$ cat config.mk
export PLATFORM = asap7
export DESIGN_NAME = vertex_homogenize
export DESIGN_NICKNAME = d
export VERILOG_FILES = /design/src/rtl/vertex_homogenize.sv
export SDC_FILE = /design/constraint.sdc
export NUM_CORES = 1
export LEC_CHECK = 0
export BUFFER_PORTS_ARGS = -buffer_cell BUFx3_ASAP7_75t_R
export CAP_MARGIN = 20
export CORE_UTILIZATION = 50
export CORNER = TC
export DETAILED_ROUTE_END_ITERATION = 6
export GPL_TIMING_DRIVEN = 0
export PLACE_DENSITY = 0.73
export SYNTH_ARGS = -nofsm -noshare
export SYNTH_HDL_FRONTEND = slang
export SYNTH_SLANG_ARGS = --single-unit
$ cat constraint.sdc
# times in ps, capacitances in fF
create_clock -name CLK -period 3220 [get_ports CLK]
set_input_delay 161 -clock CLK [delete_from_list [all_inputs] [get_ports CLK]]
set_output_delay 161 -clock CLK [all_outputs]
set_load 1 [all_outputs]
$ cat src/rtl/vertex_homogenize.sv
// vertex_homogenize: builds a 4x4 clip-space matrix from four screen-space vertices,
// using one shared sequential shift-add multiplier for the eight X*W / Y*W products.
`default_nettype none

module vertex_homogenize (
   input  logic               CLK,
   input  logic               rst,
   input  logic               start,
   input  logic signed [20:0] vtx1_X,
   input  logic signed [20:0] vtx2_X,
   input  logic signed [20:0] vtx3_X,
   input  logic signed [20:0] vtx4_X,
   input  logic signed [20:0] vtx1_Y,
   input  logic signed [20:0] vtx2_Y,
   input  logic signed [20:0] vtx3_Y,
   input  logic signed [20:0] vtx4_Y,
   input  logic signed [20:0] vtx1_Z,
   input  logic signed [20:0] vtx2_Z,
   input  logic signed [20:0] vtx3_Z,
   input  logic signed [20:0] vtx4_Z,
   output logic signed [20:0] d11,
   output logic signed [20:0] d12,
   output logic signed [20:0] d13,
   output logic signed [20:0] d14,
   output logic signed [20:0] d21,
   output logic signed [20:0] d22,
   output logic signed [20:0] d23,
   output logic signed [20:0] d24,
   output logic signed [20:0] d31,
   output logic signed [20:0] d32,
   output logic signed [20:0] d33,
   output logic signed [20:0] d34,
   output logic signed [20:0] d41,
   output logic signed [20:0] d42,
   output logic signed [20:0] d43,
   output logic signed [20:0] d44,
   output logic               busy,
   output logic               done
);

   typedef enum logic [2:0] {
      S_IDLE  = 3'd0,
      S_LOAD  = 3'd1,
      S_MUL   = 3'd2,
      S_STORE = 3'd3,
      S_DONE  = 3'd4
   } state_t;

   state_t             state_q, state_d;
   logic [2:0]         idx_q, idx_d;
   logic [4:0]         cnt_q, cnt_d;
   logic signed [20:0] x_q [4];
   logic signed [20:0] x_d [4];
   logic signed [20:0] y_q [4];
   logic signed [20:0] y_d [4];
   logic signed [20:0] w_q [4];
   logic signed [20:0] w_d [4];
   logic signed [20:0] d1_q [4];
   logic signed [20:0] d1_d [4];
   logic signed [20:0] d2_q [4];
   logic signed [20:0] d2_d [4];
   logic signed [20:0] d4_q [4];
   logic signed [20:0] d4_d [4];
   logic [41:0]        mcand_q, mcand_d;
   logic [21:0]        mplier_q, mplier_d;
   logic [41:0]        acc_q, acc_d;
   logic               neg_q, neg_d;
   logic               busy_q, busy_d;
   logic               done_q, done_d;

   logic [1:0]         vsel;
   logic signed [20:0] opa;
   logic signed [20:0] opb;
   logic signed [20:0] store_val;

   // 22-bit magnitude so that -1048576 becomes +1048576 without wrapping
   function automatic logic [21:0] mag22(input logic signed [20:0] v);
      logic signed [21:0] e;
      e = {v[20], v};
      mag22 = v[20] ? $unsigned(-e) : $unsigned(e);
   endfunction

   assign vsel = idx_q[2:1];
   assign opa  = idx_q[0] ? y_q[vsel] : x_q[vsel];
   assign opb  = w_q[vsel];

   always_comb begin
      store_val = '0;
      if (!neg_q) begin
         store_val = (acc_q > 42'd1048575) ? 21'h0FFFFF : acc_q[20:0];
      end else begin
         store_val = (acc_q > 42'd1048576) ? 21'h100000 : 21'(~acc_q[20:0] + 21'd1);
      end
   end

   always_comb begin
      state_d  = state_q;
      idx_d    = idx_q;
      cnt_d    = cnt_q;
      x_d      = x_q;
      y_d      = y_q;
      w_d      = w_q;
      d1_d     = d1_q;
      d2_d     = d2_q;
      d4_d     = d4_q;
      mcand_d  = mcand_q;
      mplier_d = mplier_q;
      acc_d    = acc_q;
      neg_d    = neg_q;
      busy_d   = busy_q;
      done_d   = 1'b0;

      case (state_q)
         S_IDLE: begin
            if (start) begin
               x_d     = '{vtx1_X, vtx2_X, vtx3_X, vtx4_X};
               y_d     = '{vtx1_Y, vtx2_Y, vtx3_Y, vtx4_Y};
               w_d     = '{vtx1_Z, vtx2_Z, vtx3_Z, vtx4_Z};
               d4_d    = '{vtx1_Z, vtx2_Z, vtx3_Z, vtx4_Z};
               idx_d   = 3'd0;
               busy_d  = 1'b1;
               state_d = S_LOAD;
            end
         end
         S_LOAD: begin
            mcand_d  = {20'd0, mag22(opa)};
            mplier_d = mag22(opb);
            acc_d    = '0;
            cnt_d    = 5'd0;
            neg_d    = opa[20] ^ opb[20];
            state_d  = S_MUL;
         end
         S_MUL: begin
            if (mplier_q[0]) begin
               acc_d = acc_q + mcand_q;
            end
            mcand_d  = mcand_q << 1;
            mplier_d = mplier_q >> 1;
            cnt_d    = 5'(cnt_q + 5'd1);
            if (cnt_q == 5'd20) begin
               state_d = S_STORE;
            end
         end
         S_STORE: begin
            if (idx_q[0]) begin
               d2_d[vsel] = store_val;
            end else begin
               d1_d[vsel] = store_val;
            end
            if (idx_q == 3'd7) begin
               busy_d  = 1'b0;
               done_d  = 1'b1;
               state_d = S_DONE;
            end else begin
               idx_d   = 3'(idx_q + 3'd1);
               state_d = S_LOAD;
            end
         end
         S_DONE: begin
            state_d = S_IDLE;
         end
         default: begin
            busy_d  = 1'b0;
            state_d = S_IDLE;
         end
      endcase
   end

   always_ff @(posedge CLK or posedge rst) begin
      if (rst) begin
         state_q  <= S_IDLE;
         idx_q    <= '0;
         cnt_q    <= '0;
         mcand_q  <= '0;
         mplier_q <= '0;
         acc_q    <= '0;
         neg_q    <= 1'b0;
         busy_q   <= 1'b0;
         done_q   <= 1'b0;
         for (int i = 0; i < 4; i++) begin
            x_q[i]  <= '0;
            y_q[i]  <= '0;
            w_q[i]  <= '0;
            d1_q[i] <= '0;
            d2_q[i] <= '0;
            d4_q[i] <= '0;
         end
      end else begin
         state_q  <= state_d;
         idx_q    <= idx_d;
         cnt_q    <= cnt_d;
         mcand_q  <= mcand_d;
         mplier_q <= mplier_d;
         acc_q    <= acc_d;
         neg_q    <= neg_d;
         busy_q   <= busy_d;
         done_q   <= done_d;
         x_q      <= x_d;
         y_q      <= y_d;
         w_q      <= w_d;
         d1_q     <= d1_d;
         d2_q     <= d2_d;
         d4_q     <= d4_d;
      end
   end

   assign d11  = d1_q[0];
   assign d12  = d1_q[1];
   assign d13  = d1_q[2];
   assign d14  = d1_q[3];
   assign d21  = d2_q[0];
   assign d22  = d2_q[1];
   assign d23  = d2_q[2];
   assign d24  = d2_q[3];
   assign d31  = '0;
   assign d32  = '0;
   assign d33  = '0;
   assign d34  = '0;
   assign d41  = d4_q[0];
   assign d42  = d4_q[1];
   assign d43  = d4_q[2];
   assign d44  = d4_q[3];
   assign busy = busy_q;
   assign done = done_q;

endmodule

`default_nettype wire

## Word-level counts from Yosys, hierarchy flattened

Index checks and enable logic that the tools add are counted.

- Add/sub/neg operators: 6
- Magnitude comparators: 4
- Eq/ne operators: 11
- Mux-type cells: 36
- Bitwise gates (word level): 5
- Reduce and logical (&&, ||, !) cells: 12

Operators with widths:

| cell | count |
|---|---|
| $mux W21 | 11 |
| $bwmux W84 | 2 |
| $pmux W42 S2 | 2 |
| $bmux W21 S2 | 3 |
| $mux W22 | 2 |
| $neg A21 Y22 | 2 |
| $pmux W22 S2 | 1 |
| $add A42 B42 Y42 | 1 |
| $demux W21 S2 | 1 |
| $gt A42 B20 Y1 const B | 1 |
| $gt A42 B21 Y1 const B | 1 |
| $mux W42 | 1 |
| $add A21 B1 Y21 const B | 1 |
| $not A21 Y21 | 1 |
| $mux W3 | 5 |
| $pmux W3 S4 | 1 |
| $ne A2 B2 Y1 const B | 5 |
| $pmux W5 S2 | 1 |
| $reduce_and A2 Y1 | 5 |
| $eq A3 B2 Y1 const B | 2 |
| $eq A3 B3 Y1 const B | 2 |
| $pmux W3 S2 | 1 |
| $reduce_and A3 Y1 | 2 |
| $add A5 B1 Y5 const B | 1 |
| 14 further kinds | 19 |

- Bits in registers: 540
- Bits of input ports: 255
- Output and inout bits: 338
- Logic and storage cells: 103

## Longest topological paths before layout

Gate-level depths: netlist of the first run.

- Depth in word-level cells: 8
- Gate-level depth with buffers: 13

## Least setup slack after synthesis of the first run

OpenSTA, ideal clock, no wires.

- Path type: register to register
- From: register acc_q[1]
- To: register d1_q (netlist bit d12[6])
- Setup time: 18.9 ps
- Arrival time: 448.3 ps
- Required time: 3,201.1 ps
- Slack: 2,752.8 ps
- Stages on the path, launching flop included: 13
- Buffers on the path: 3
- Cell sequence: DFFASRHQNx1 BUFx3 AND5x2 AND4x2 AND5x2 AND3x2 AND4x1 OA21x2 BUFx12f BUFx12f OAI21x1 AOI22x1 AO21x2

- Cells in the longest elaborated chain, start to end: 5
- Elaborated cells on any way between the ends: 8
- Classes of those cells: 1 x add/sub; 2 x order compare; 4 x mux; 1 x bitwise

RTL lines:

| item | RTL line | RTL |
|---|---|---|
| start: declaration | 66 | `logic [41:0] acc_q, acc_d;` |
| start signal: assignment | 176 | `acc_q <= '0;` |
| start signal: assignment | 194 | `acc_q <= acc_d;` |
| parallel branches: the longest is 3 deep, another holds $gt A42 B20 Y1 | n/a |  |
| $mux W21 (*) | 89 | `if (!neg_q) begin` |
| $bwmux W84 (*) | 148 | `d1_d[vsel] = store_val;` |
| end signal: indexed assignment | 184 | `d1_q[i] <= '0;` |
| end signal: assignment | 201 | `d1_q <= d1_d;` |
| end: declaration | 58 | `logic signed [20:0] d1_q [4];` |

Every way passes the cells marked *.
A chain may end at the register's enable or synchronous reset.

## Final worst setup path of the first run

- From: register idx_q[1]
- To: register d1_q (netlist bit d13[11])

- Cells in the longest elaborated chain, start to end: 6
- Elaborated cells on any way between the ends: 7
- Classes of those cells: 2 x order compare; 3 x mux; 1 x bitwise; 1 x reduce/logical

RTL lines:

| item | RTL line | RTL |
|---|---|---|
| start: declaration | 50 | `logic [2:0] idx_q, idx_d;` |
| start signal: assignment | 190 | `idx_q <= idx_d;` |
| $not A2 Y3 (implied by the code) (*) | 148 |  |
| $ge A3 B3 Y1 (implied by the code) / $lt A3 B1 Y1 (equally long branches) | 148 |  |
| $logic_and A1 B1 Y1 (implied by the code) | 148 |  |
| $mux W21 (implied by the code) | 148 |  |
| $demux W21 S2 (*) | 148 |  |
| $bwmux W84 (*) | 148 |  |

Every way passes the cells marked *; elsewhere a longest branch is shown, timed or not.

==> impl_metrics.ini, run 1 <==
[global_routing]
grt_first_pass_wirelength_um = 18900
grt_max_degree = 56
grtUsageTotal_pct = 14.6
first_global_vias = 31200
gr-total-overflow = 0

[drt]
top_layer_used = M7
drt-total-wl_um = 13200
detail_route.wirelength.m2_um = 4440
drt_first_iter_violations = 771
detailedRoute.firstPassIterationCount = 4
num_vias = 36100
wl_m3_um = 6210
drc = 0
routedWlPerCell_um = 2.72
vias_per_cell = 7.45
route.m4.wl_um = 1860
drt.antenna.violating_nets = 0

[timing]
max_clock_freq_mhz = 1790
count_of_final_setup_violators = 0
final.period_utilization_pct = 17.3
tightestPinTransition_ps = 136
fin_skew_ps = 15.6
timing.slew.headroom_pct = 57.3
timing.final.max_slew_violations = 0
finalWorstPathRequiredPeriod_ps = 558
setup_tns_ps = 0
whs_ps = 60.5
rsz0062_at_grt = no
finalHoldViolCount = 0

[clock_network]
cts_buffers = 31
h_tree_levels = 1
cts_setup_buffers = 0
cts-root-buf = BUFx8_ASAP7_75t_R
cts_max_path_buffers = 3
clkLatencyLatePin_ps = 111
hold_buffers = 0
path_clk_slew_ps = 19
cts.repair.resized = 0
clock_tree_from_tritoncts = built
cts.sinks = 539

[layout]
nFillCells = 5199
layout-drive-gt1-share_pct = 39.9
areaGrowthSynthToFinish_pct = 21.1
fin_util_pct = 61.0
finalNonFillerCells = 4844
final_nets = 4796
n_antenna_cell = 0
post_route_design_area_sq_um = 561

[floorplan]
io_pins = 593
placementRows = 112
coreArea_sq_um = 919
die_h_um = 32.4
die_w_um = 32.4
initial_utilization_pct = 50.4
die-area_sq_um = 1050

[synthesis]
synth.lib_cells_used.distinct = 48
ys.warnings.count = 1
synthesized_area_per_cell_sq_um = 0.138
synth-async-reset-ratio_pct = 100
ys_seq_area_share_pct = 44.1
post_synth_inst_count = 3367
yosys_register_bits = 539
synth_area_sq_um = 463
synthFlopType = DFFASRHQNx1_ASAP7_75t_R

[setup_path]
critPathCaptureType = register
critical_path_peak_fanout = 10
criticalPathCategory = register to register
worstPathArrival_ps = 640
setup.worst_path.start_class = register
required_ps = 3302

[power_and_ir_drop]
cellPowerDensity_nw_per_um2 = 2210
max-vdd-ir-drop_v = 0.00135
total_leakage_power_nw = 443

[run]
max_cap_viol_count = 0

[placed_design]
numPortBuffers = 508
final_hpwl_from_detailed_placement_um = 10500
gp_routability_congestion = 0.617
detailed_place.area_sq_um = 548
placed_cells = 4788

[min_path]
class_of_the_tightest_hold_or_removal_check = register to register

[run_status]
outcome = finished clean
==> placed cells by master, fill, tap and decap left out, types with 72 or more instances in the layout <==
| master | n |
|---|---|
| AND2x2_ASAP7_75t_R | 124 |
| AND3x1_ASAP7_75t_R | 96 |
| AO21x1_ASAP7_75t_R | 210 |
| BUFx2_ASAP7_75t_R | 317 |
| BUFx3_ASAP7_75t_R | 514 |
| DFFASRHQNx1_ASAP7_75t_R | 539 |
| INVx1_ASAP7_75t_R | 388 |
| NAND2x1_ASAP7_75t_R | 440 |
| NOR2x1_ASAP7_75t_R | 101 |
| OA211x2_ASAP7_75t_R | 84 |
| OA21x2_ASAP7_75t_R | 419 |
| OAI21x1_ASAP7_75t_R | 81 |
| OR2x2_ASAP7_75t_R | 72 |
| TIEHIx1_ASAP7_75t_R | 539 |
| TIELOx1_ASAP7_75t_R | 84 |
==> path summary, 6_finish.rpt <==
check / from / end / slack, ps / cells past startpoint
worst max-delay path: idx_q[1] / d13[11] / 2662 / 10
worst min-delay path: mplier_q[18] / mplier_q[18] / 60 / 1
worst max register to register: idx_q[1] / d13[11] / 2662 / 10
worst min register to register: mplier_q[18] / mplier_q[18] / 60 / 1
max in group asynchronous: rst / acc_q[39] / 2945 / 5
min in group asynchronous: rst / d11[9] / 64 / 2
==> metal layers <==
metal / vias up / global-route usage (%)
M6: 2 / 0
M2: 19900 / 34.6
M4: 493 / 4.29
M1: 12700 / -
M3: 2970 / 29.2
M5: 2 / 4.08
M7: - / 0
==> power by group <==
group	internal, W	switching (W)	total, W
sequential	0.000294	0.0000602	0.000354
combinational	0.000351	0.000383	0.000734
clock	0.0000788	0.0000742	0.000153
total	0.000723	0.000517	0.00124
==> cells in the mapped netlist, types with 2 or more instances <==
| cell type | number | area [sq um] |
|---|---|---|
| DFFASRHQNx1_ASAP7_75t_R | 539 | 204 |
| NAND2x1_ASAP7_75t_R | 440 | 38.5 |
| OA21x2_ASAP7_75t_R | 419 | 42.8 |
| INVx1_ASAP7_75t_R | 389 | 17.0 |
| BUFx2_ASAP7_75t_R | 316 | 23.0 |
| AO21x1_ASAP7_75t_R | 210 | 18.4 |
| AND2x2_ASAP7_75t_R | 124 | 10.8 |
| NOR2x1_ASAP7_75t_R | 101 | 8.84 |
| AND3x1_ASAP7_75t_R | 96 | 8.40 |
| OA211x2_ASAP7_75t_R | 84 | 9.80 |
| OAI21x1_ASAP7_75t_R | 81 | 9.45 |
| OR2x2_ASAP7_75t_R | 72 | 6.30 |
| OR3x1_ASAP7_75t_R | 65 | 5.69 |
| OAI22x1_ASAP7_75t_R | 56 | 8.16 |
| XOR2x2_ASAP7_75t_R | 56 | 8.98 |
| XNOR2x2_ASAP7_75t_R | 52 | 8.34 |
| AO21x2_ASAP7_75t_R | 47 | 4.80 |
| MAJx2_ASAP7_75t_R | 34 | 4.46 |
| OR4x1_ASAP7_75t_R | 29 | 2.96 |
| AND4x1_ASAP7_75t_R | 26 | 2.65 |
| AOI21x1_ASAP7_75t_R | 15 | 1.75 |
| AO221x1_ASAP7_75t_R | 11 | 1.60 |
| AOI22x1_ASAP7_75t_R | 11 | 1.60 |
| OA22x2_ASAP7_75t_R | 10 | 1.46 |
| AOI211x1_ASAP7_75t_R | 9 | 1.57 |
| OR5x1_ASAP7_75t_R | 9 | 1.05 |
| AO22x1_ASAP7_75t_R | 8 | 1.05 |
| OA31x2_ASAP7_75t_R | 8 | 1.75 |
| NOR3x1_ASAP7_75t_R | 7 | 1.12 |
| BUFx3_ASAP7_75t_R | 6 | 0.525 |
| AND5x1_ASAP7_75t_R | 5 | 0.583 |
| NAND3x1_ASAP7_75t_R | 5 | 0.802 |
| AO211x2_ASAP7_75t_R | 4 | 0.933 |
| AO32x1_ASAP7_75t_R | 4 | 0.467 |
| AOI221x1_ASAP7_75t_R | 3 | 0.612 |
| AND5x2_ASAP7_75t_R | 2 | 0.583 |
| BUFx12f_ASAP7_75t_R | 2 | 0.525 |
| BUFx6f_ASAP7_75t_R | 2 | 0.292 |
==> critical path, stage by stage (launching register included) <==
cell	delay (ps)
DFFASRHQNx1_ASAP7_75t_R	72
BUFx2_ASAP7_75t_R	51
BUFx2_ASAP7_75t_R	54
BUFx2_ASAP7_75t_R	50
BUFx2_ASAP7_75t_R	46
BUFx2_ASAP7_75t_R	47
AND2x2_ASAP7_75t_R	38
AND3x1_ASAP7_75t_R	56
BUFx2_ASAP7_75t_R	54
OR2x2_ASAP7_75t_R	31
OA21x2_ASAP7_75t_R	21
==> area by class of cell <==
| type | instances | area (sq um) | area share (%) |
|---|---|---|---|
| clock inverter | 13 | 1.78 | 0.317 |
| multi-input combinational | 2111 | 218 | 38.8 |
| sequential | 539 | 204 | 36.4 |
| timing repair buffer | 519 | 48.9 | 8.71 |
| inverter | 389 | 17.1 | 3.04 |
| tap | 281 | 8.19 | 1.46 |
| buffer | 326 | 24.4 | 4.34 |
| tie | 623 | 27.3 | 4.86 |
| clock buffer | 43 | 11.7 | 2.08 |
==> cell families (layout without fill, tap and decap cells) <==
family                   Yosys count  count (layout)  share of synthesized area, %
XOR/XNOR                         109             109                          3.78
flip-flops                       539             539                          44.1
adder cells (fa/ha/maj)           35              35                          1.01
buffers and inverters            715            1290                          8.93
AND/OR/NAND/NOR                  983             983                          19.1
other                              2             623                        0.0189
AO/OA/AOI/OAI                    984             984                          23.1
==> registers in the layout, indices dropped and copies added (netlist names) <==
register / count
d42: 21
neg_q: 1
idx_q: 3
cnt_q: 5
state_q: 3
d44: 21
x_q: 84
busy: 1
mcand_q: 42
d24: 21
d14: 21
y_q: 84
d23: 21
d11: 21
d21: 21
mplier_q: 21
acc_q: 42
d41: 21
d12: 21
done: 1
d13: 21
d43: 21
d22: 21
==> metrics by stage <==
step	power, W	setup WS (ps)
floorplan	0.000925	1552
global placement	0.00108	1137
detailed placement	0.00108	2685
CTS	0.00123	2676
global route	0.00128	2653
finish	0.00124	2662
No activity file was read; power rests on OpenSTA's default activity.
==> run 2: changes to the inputs <==
- ABC_AREA: not set -> 1
- clock period: 3220 -> 550 ps (I/O delays scaled with it)
==> impl_metrics.ini, run 2 <==
[clock_network]
cts_buffers = 31
clock_tree_from_tritoncts = built
cts_setup_buffers = 0
path_clk_slew_ps = 18
cts-root-buf = BUFx8_ASAP7_75t_R
cts.sinks = 539
h_tree_levels = 1
hold_buffers = 988
cts_max_path_buffers = 3
cts.repair.resized = 0
clkLatencyLatePin_ps = 112

[power_and_ir_drop]
total_leakage_power_nw = 492
p_seq_share_pct = 25.5
switching_share_of_total_power_pct = 44.1
max-vdd-ir-drop_v = 0.00593
p_clk_share_pct = 11.6
pwr-share-comb_pct = 62.9
p_int_w = 0.00427
net_switching_power_figure_w = 0.00337
cellPowerDensity_nw_per_um2 = 12100

[timing]
fin_skew_ps = 16.1
finalWorstPathRequiredPeriod_ps = 463
finalHoldViolCount = 0
whs_ps = 4.32
final.period_utilization_pct = 84.2
tightestPinTransition_ps = 346
timing.final.max_slew_violations = 49
timing.slew.headroom_pct = -8.08
rsz0062_at_grt = no
count_of_final_setup_violators = 0
max_clock_freq_mhz = 2160

[drt]
routedWlPerCell_um = 2.49
drt_first_iter_violations = 988
detailedRoute.firstPassIterationCount = 7
top_layer_used = M7
drt-total-wl_um = 14800
wl_m3_um = 7350
detail_route.wirelength.m2_um = 4310
vias_per_cell = 7.07
num_vias = 42000
drc = 0
drt.antenna.violating_nets = 0
route.m4.wl_um = 2210

[min_path]
hold_path_depth = 6
hold_path_startpoint = vtx2_Y[1]
timing.hold.worst_endpoint = y_q[43]
class_of_the_tightest_hold_or_removal_check = input pin to register

[floorplan]
die_w_um = 32.5
io_pins = 593
initial_utilization_pct = 50.5
die_h_um = 32.5
placementRows = 112
coreArea_sq_um = 919
die-area_sq_um = 1050

[synthesis]
ys_seq_area_share_pct = 44.0
synthesized_area_per_cell_sq_um = 0.134
synthTopCellsByArea = DFFASRHQNx1_ASAP7_75t_R 44%, AO21x1_ASAP7_75t_R 7.0%, AOI21x1_ASAP7_75t_R 6.4%
yosys.area.top_type_share_pct = 44.0
synthFlopType = DFFASRHQNx1_ASAP7_75t_R
post_synth_inst_count = 3461
synth.lib_cells_used.distinct = 48
synth_comb_area_leader = compound AO/OA/AOI/OAI gates
synth-compound-area-share_pct = 24.0
netlist_top_cells_count = 626 x INVx1_ASAP7_75t_R, 539 x DFFASRHQNx1_ASAP7_75t_R, 371 x AO21x1_ASAP7_75t_R
synth-async-reset-ratio_pct = 100
cell_type_with_the_largest_total_area_after_synthesis = DFFASRHQNx1_ASAP7_75t_R
yosys_register_bits = 539
synth_area_sq_um = 464
most_frequent_cell_after_synthesis = INVx1_ASAP7_75t_R
yosys.area_share.xor_xnor_pct = 3.59
synth_simple_gate_area_share_pct = 17.6
synthAdderAreaFrac_pct = 0.0722
ys.warnings.count = 1

[layout]
fin_util_pct = 68.8
post_route_design_area_sq_um = 633
finalNonFillerCells = 5935
registers_with_the_most_flip_flops = x_q x84, y_q x84
mostFrequentLayoutCell = BUFx2_ASAP7_75t_R
layout.cells.most_common_list = 1,257 x BUFx2_ASAP7_75t_R, 625 x INVx1_ASAP7_75t_R, 539 x DFFASRHQNx1_ASAP7_75t_R, 539 x TIEHIx1_ASAP7_75t_R, 521 x BUFx3_ASAP7_75t_R
final_nets = 5885
areaGrowthSynthToFinish_pct = 36.3
layout-drive-gt1-share_pct = 38.4
n_antenna_cell = 0
nFillCells = 4496

[setup_path]
criticalPathCategory = input pin to asynchronous set/reset pin
critical_path_peak_fanout = 105
timing.rr.start = idx_q[1]
worstPathArrival_ps = 592
setup.worst_path.start_class = input pin
required_ps = 678
worstRegToRegCells = 12
critPathCaptureType = asynchronous set/reset pin
r2r_slack_ps = 93
reg2reg_to = mcand_q[12]

[run_status]
violations = slew limit
outcome = complete, but fails checks

[run]
max_cap_viol_count = 0

[global_routing]
first_global_vias = 37900
grt_first_pass_wirelength_um = 21800
grt_max_degree = 114
gr-total-overflow = 0
grtUsageTotal_pct = 16.6

[placed_design]
placed_cells = 4876
final_hpwl_from_detailed_placement_um = 10300
gp_routability_congestion = 0.616
numPortBuffers = 508
detailed_place.area_sq_um = 546
-- run 2: power by group through the flow --
stage	clock network, W	logic [W]	registers, W
after floorplan	0	0.00329	0.00195
after global placement	0	0.00422	0.00197
after detailed placement	0	0.00425	0.00197
after CTS	0.000879	0.00471	0.00194
after global routing	0.000913	0.00498	0.00197
final	0.000885	0.00481	0.00195
-- run 2: how the worst max path moves through the flow --
stage                   to  slack, ps  startpoint  cells past startpoint
6_report           d21[17]         87         rst                     10
5_1_grt        mcand_q[12]         81    idx_q[1]                     12
4_1_cts        mcand_q[14]        101    idx_q[1]                     13
3_5_place_dp   mcand_q[19]        103    idx_q[1]                     12
3_3_place_gp       d14[13]       -233         rst                      2
2_1_floorplan     acc_q[0]         29         rst                      1
-- run 2: stage by stage --
stage	power [W]	setup WS [ps]	TNS [ps]
2_1_floorplan	0.00523	29.3	0
3_3_place_gp	0.00619	-233	-78752
3_5_place_dp	0.00622	103	0
4_1_cts	0.00753	101	0
5_1_grt	0.00786	80.6	0
6_report	0.00764	86.7	0
-- run 2: logic make-up (layout without fill, tap and decap cells) --
kind of cell	Yosys count	count (layout)
AOI/OAI and AO/OA	1009	1009
buffers and inverters	913	2485
and+or+nand+nor	892	892
DFF	539	539
xor gates and xnor gates	104	104
adders and majority gates	2	2
other	2	623
-- run 2: layout make-up --
type,instances,area [sq um],share of cell area (%)
clock buffer,41,11.1,1.76
clock inverter,17,1.78,0.281
multi-input combinational,2007,210,33.2
sequential,539,204,32.3
tie,623,27.3,4.31
timing repair buffer,1514,120,19.0
tap,281,8.19,1.30
inverter,630,27.8,4.39
buffer,283,22.0,3.48
-- run 2: worst max-delay path, stage by stage --
cell,delay [ps]
BUFx2_ASAP7_75t_R,15
BUFx2_ASAP7_75t_R,18
BUFx3_ASAP7_75t_R,17
BUFx2_ASAP7_75t_R,29
INVx11_ASAP7_75t_R,11
BUFx2_ASAP7_75t_R,77
BUFx24_ASAP7_75t_R,58
BUFx24_ASAP7_75t_R,72
BUFx24_ASAP7_75t_R,33
BUFx24_ASAP7_75t_R,39
-- run 2: layer usage --
| layer | global-route usage [%] | vias to the layer above |
|---|---|---|
| M1 | - | 14800 |
| M2 | 35.7 | 22200 |
| M3 | 34.8 | 4211 |
| M4 | 4.90 | 733 |
| M5 | 5.73 | 12 |
| M6 | 0.0119 | 4 |
| M7 | 0.128 | - |
==> run 3: changes to the inputs <==
- PLACE_DENSITY: 0.73 -> 0.76
- clock period: 550 -> 410 ps (I/O delays scaled with it)
==> impl_metrics.ini, run 3 (synthesis gave the netlist of run 2 again) <==
[drt]
vias_per_cell = 7.20
drt-total-wl_um = 15500
detailedRoute.firstPassIterationCount = 4
routedWlPerCell_um = 2.59
drc = 0
drt_first_iter_violations = 1234
num_vias = 43100
drt.antenna.violating_nets = 0

[clock_network]
cts.sinks = 539
cts_buffers = 30
path_clk_slew_ps = 21
clkLatencyLatePin_ps = 112
cts-root-buf = BUFx8_ASAP7_75t_R
cts_max_path_buffers = 3
h_tree_levels = 1
clock_tree_from_tritoncts = built

[setup_path]
setup.worst_path.start_class = register
standard_cell_with_the_maximum_stage_delay_on_the_critical_path = DFFASRHQNx1_ASAP7_75t_R
r2r_slack_ps = 2
timing.rr.start = idx_q[1]
criticalPathCategory = register to register
reg2reg_to = mcand_q[14]
worstPathArrival_ps = 486
critPathCaptureType = register
worstPathCellList = BUFx6f > INVx3 > NOR2x2 > BUFx6f > BUFx6f > AOI22x1 > AOI21x1 > NOR2x1 > NAND2x1 > NOR2x1 > NAND2x1 > OAI21x1 > NAND2x1 > XOR2x2 > OAI21x1
critical_path_peak_fanout = 10
max_stage_delay_ps = 62
worstRegToRegCells = 15
required_ps = 488

[floorplan]
coreArea_sq_um = 919
io_pins = 593
die_w_um = 32.5
initial_utilization_pct = 50.5
die-area_sq_um = 1050
die_h_um = 32.5
placementRows = 112

[timing]
rsz0062_at_grt = yes
tightestPinTransition_ps = 293
whs_ps = 3.29
count_of_final_setup_violators = 0
finalHoldViolCount = 0
fin_skew_ps = 17.3
timing.slew.headroom_pct = 8.50
finalWorstPathRequiredPeriod_ps = 408
final.period_utilization_pct = 99.6
timing.final.max_slew_violations = 0
max_clock_freq_mhz = 2450
setup_tns_ps = 0

[global_routing]
grt_max_degree = 131
gr-total-overflow = 0
first_global_vias = 38500
grtUsageTotal_pct = 16.9
grt_first_pass_wirelength_um = 22100

[layout]
layout-drive-gt1-share_pct = 39.3
area_taken_by_multi_input_logic_gates_sq_um = 211
layout.cells.most_common_list = 1,264 x BUFx2_ASAP7_75t_R, 624 x INVx1_ASAP7_75t_R, 555 x BUFx3_ASAP7_75t_R
final_nets = 5947
mostFrequentLayoutCell = BUFx2_ASAP7_75t_R
n_antenna_cell = 0
registers_with_the_most_flip_flops = x_q x84, y_q x84
nFillCells = 4188
areaGrowthSynthToFinish_pct = 37.9
final-seq-area_sq_um = 204

[placed_design]
final_hpwl_from_detailed_placement_um = 10200
numPortBuffers = 508
gp_routability_congestion = 0.623

[min_path]
hold_path_startpoint = vtx4_Y[2]
class_of_the_tightest_hold_or_removal_check = input pin to register
hold_path_depth = 6
timing.hold.worst_endpoint = y_q[2]

[run]
max_cap_viol_count = 0

[power_and_ir_drop]
total_power_w = 0.0106
cellPowerDensity_nw_per_um2 = 16600
total_leakage_power_nw = 505
max-vdd-ir-drop_v = 0.00896

[run_status]
outcome = finished clean
[run 3: cell types whose count changed in the layout (fill, tap and decap cells not counted), moves of 3 or more]
| cell | previous run | this run |
|---|---|---|
| BUFx3_ASAP7_75t_R | 521 | 555 |
| BUFx6f_ASAP7_75t_R | 9 | 22 |
| BUFx2_ASAP7_75t_R | 1257 | 1264 |
| NOR2x1_ASAP7_75t_R | 295 | 288 |
| NOR2x2_ASAP7_75t_R | 5 | 12 |
| INVx3_ASAP7_75t_R | 12 | 6 |
| NAND2x1_ASAP7_75t_R | 132 | 126 |
| NAND2x2_ASAP7_75t_R | 9 | 15 |
| BUFx4f_ASAP7_75t_R | 2 | 7 |
| BUFx12f_ASAP7_75t_R | 2 | 6 |
| INVx4_ASAP7_75t_R | 1 | 5 |
| BUFx10_ASAP7_75t_R | 3 | 6 |
| INVx6_ASAP7_75t_R | 3 | 0 |
[run 3: what timing repair did]
item / 4_1_cts / 5_1_grt
hold buffers: 992 / 24
setup buffers: 24 / 21
pin swaps: 15 / 19
endpoints found under the hold margin: 550 / 18
endpoints found under the setup margin: 144 / 167
gates cloned: 0 / 3
[run 3: worst max path at each step]
stage | from | endpoint | slack, ps | cells after the start
after CTS | idx_q[1] | mcand_q[19] | 0.4 | 13
after global routing | idx_q[1] | mcand_q[14] | -5 | 15
after global placement | rst | d14[11] | -224 | 2
after floorplan | rst | acc_q[0] | 23 | 1
after detailed placement | idx_q[1] | mcand_q[19] | -34 | 12
final | idx_q[1] | mcand_q[14] | 2 | 15
[run 3: final cells by class]
type                    instances  share of cell area [%]
clock buffers                  43                    1.77
flip-flops and latches        539                    31.9
clock inverters                12                   0.241
inverters                     630                    4.35
repair buffers               1576                    19.6
tie cells                     623                    4.26
well taps                     281                    1.28
plain buffers                 283                    3.61
multi-input cells            2008                    33.0
[run 3: per-stage QoR]
step / util, % / instances / setup slack, ps / instance area, sq um
6_report: 69.7 / 5995 / 1.66 / 640
5_1_grt: 69.7 / 5995 / -4.52 / 640
4_1_cts: 69.0 / 5946 / 0.361 / 635
3_5_place_dp: 59.4 / 4875 / -34.0 / 546
3_3_place_gp: 59.2 / 4871 / -224 / 544
2_1_floorplan: - / 4082 / 22.8 / 492
[run 3: power by group]
group          internal [W]  leakage (nW)  switching (W)  total, W
clock network      0.000595          18.9       0.000588   0.00118
logic               0.00304           399        0.00375   0.00679
registers           0.00232          87.7       0.000304   0.00262
total               0.00596           505        0.00464    0.0106
[run 3: worst max-delay path, delay by kind of cell, from the launching register on]
family | cells | cell delay, ps
flops | 1 | 62
buf+inv | 4 | 99
compound gates | 4 | 79
xor+xnor | 1 | 29
simple gates | 6 | 102
[run 3: metal layers]
metal	wire length, um	global-route usage [%]	share of wire (%)	up-vias
M7	0	0	0	-
M6	14	0	0.090	0
M5	1090	6.27	7.0	16
M4	2390	4.60	15	900
M3	7840	36.4	50	4874
M2	4190	35.5	27	22400
M1	-	-	-	14900
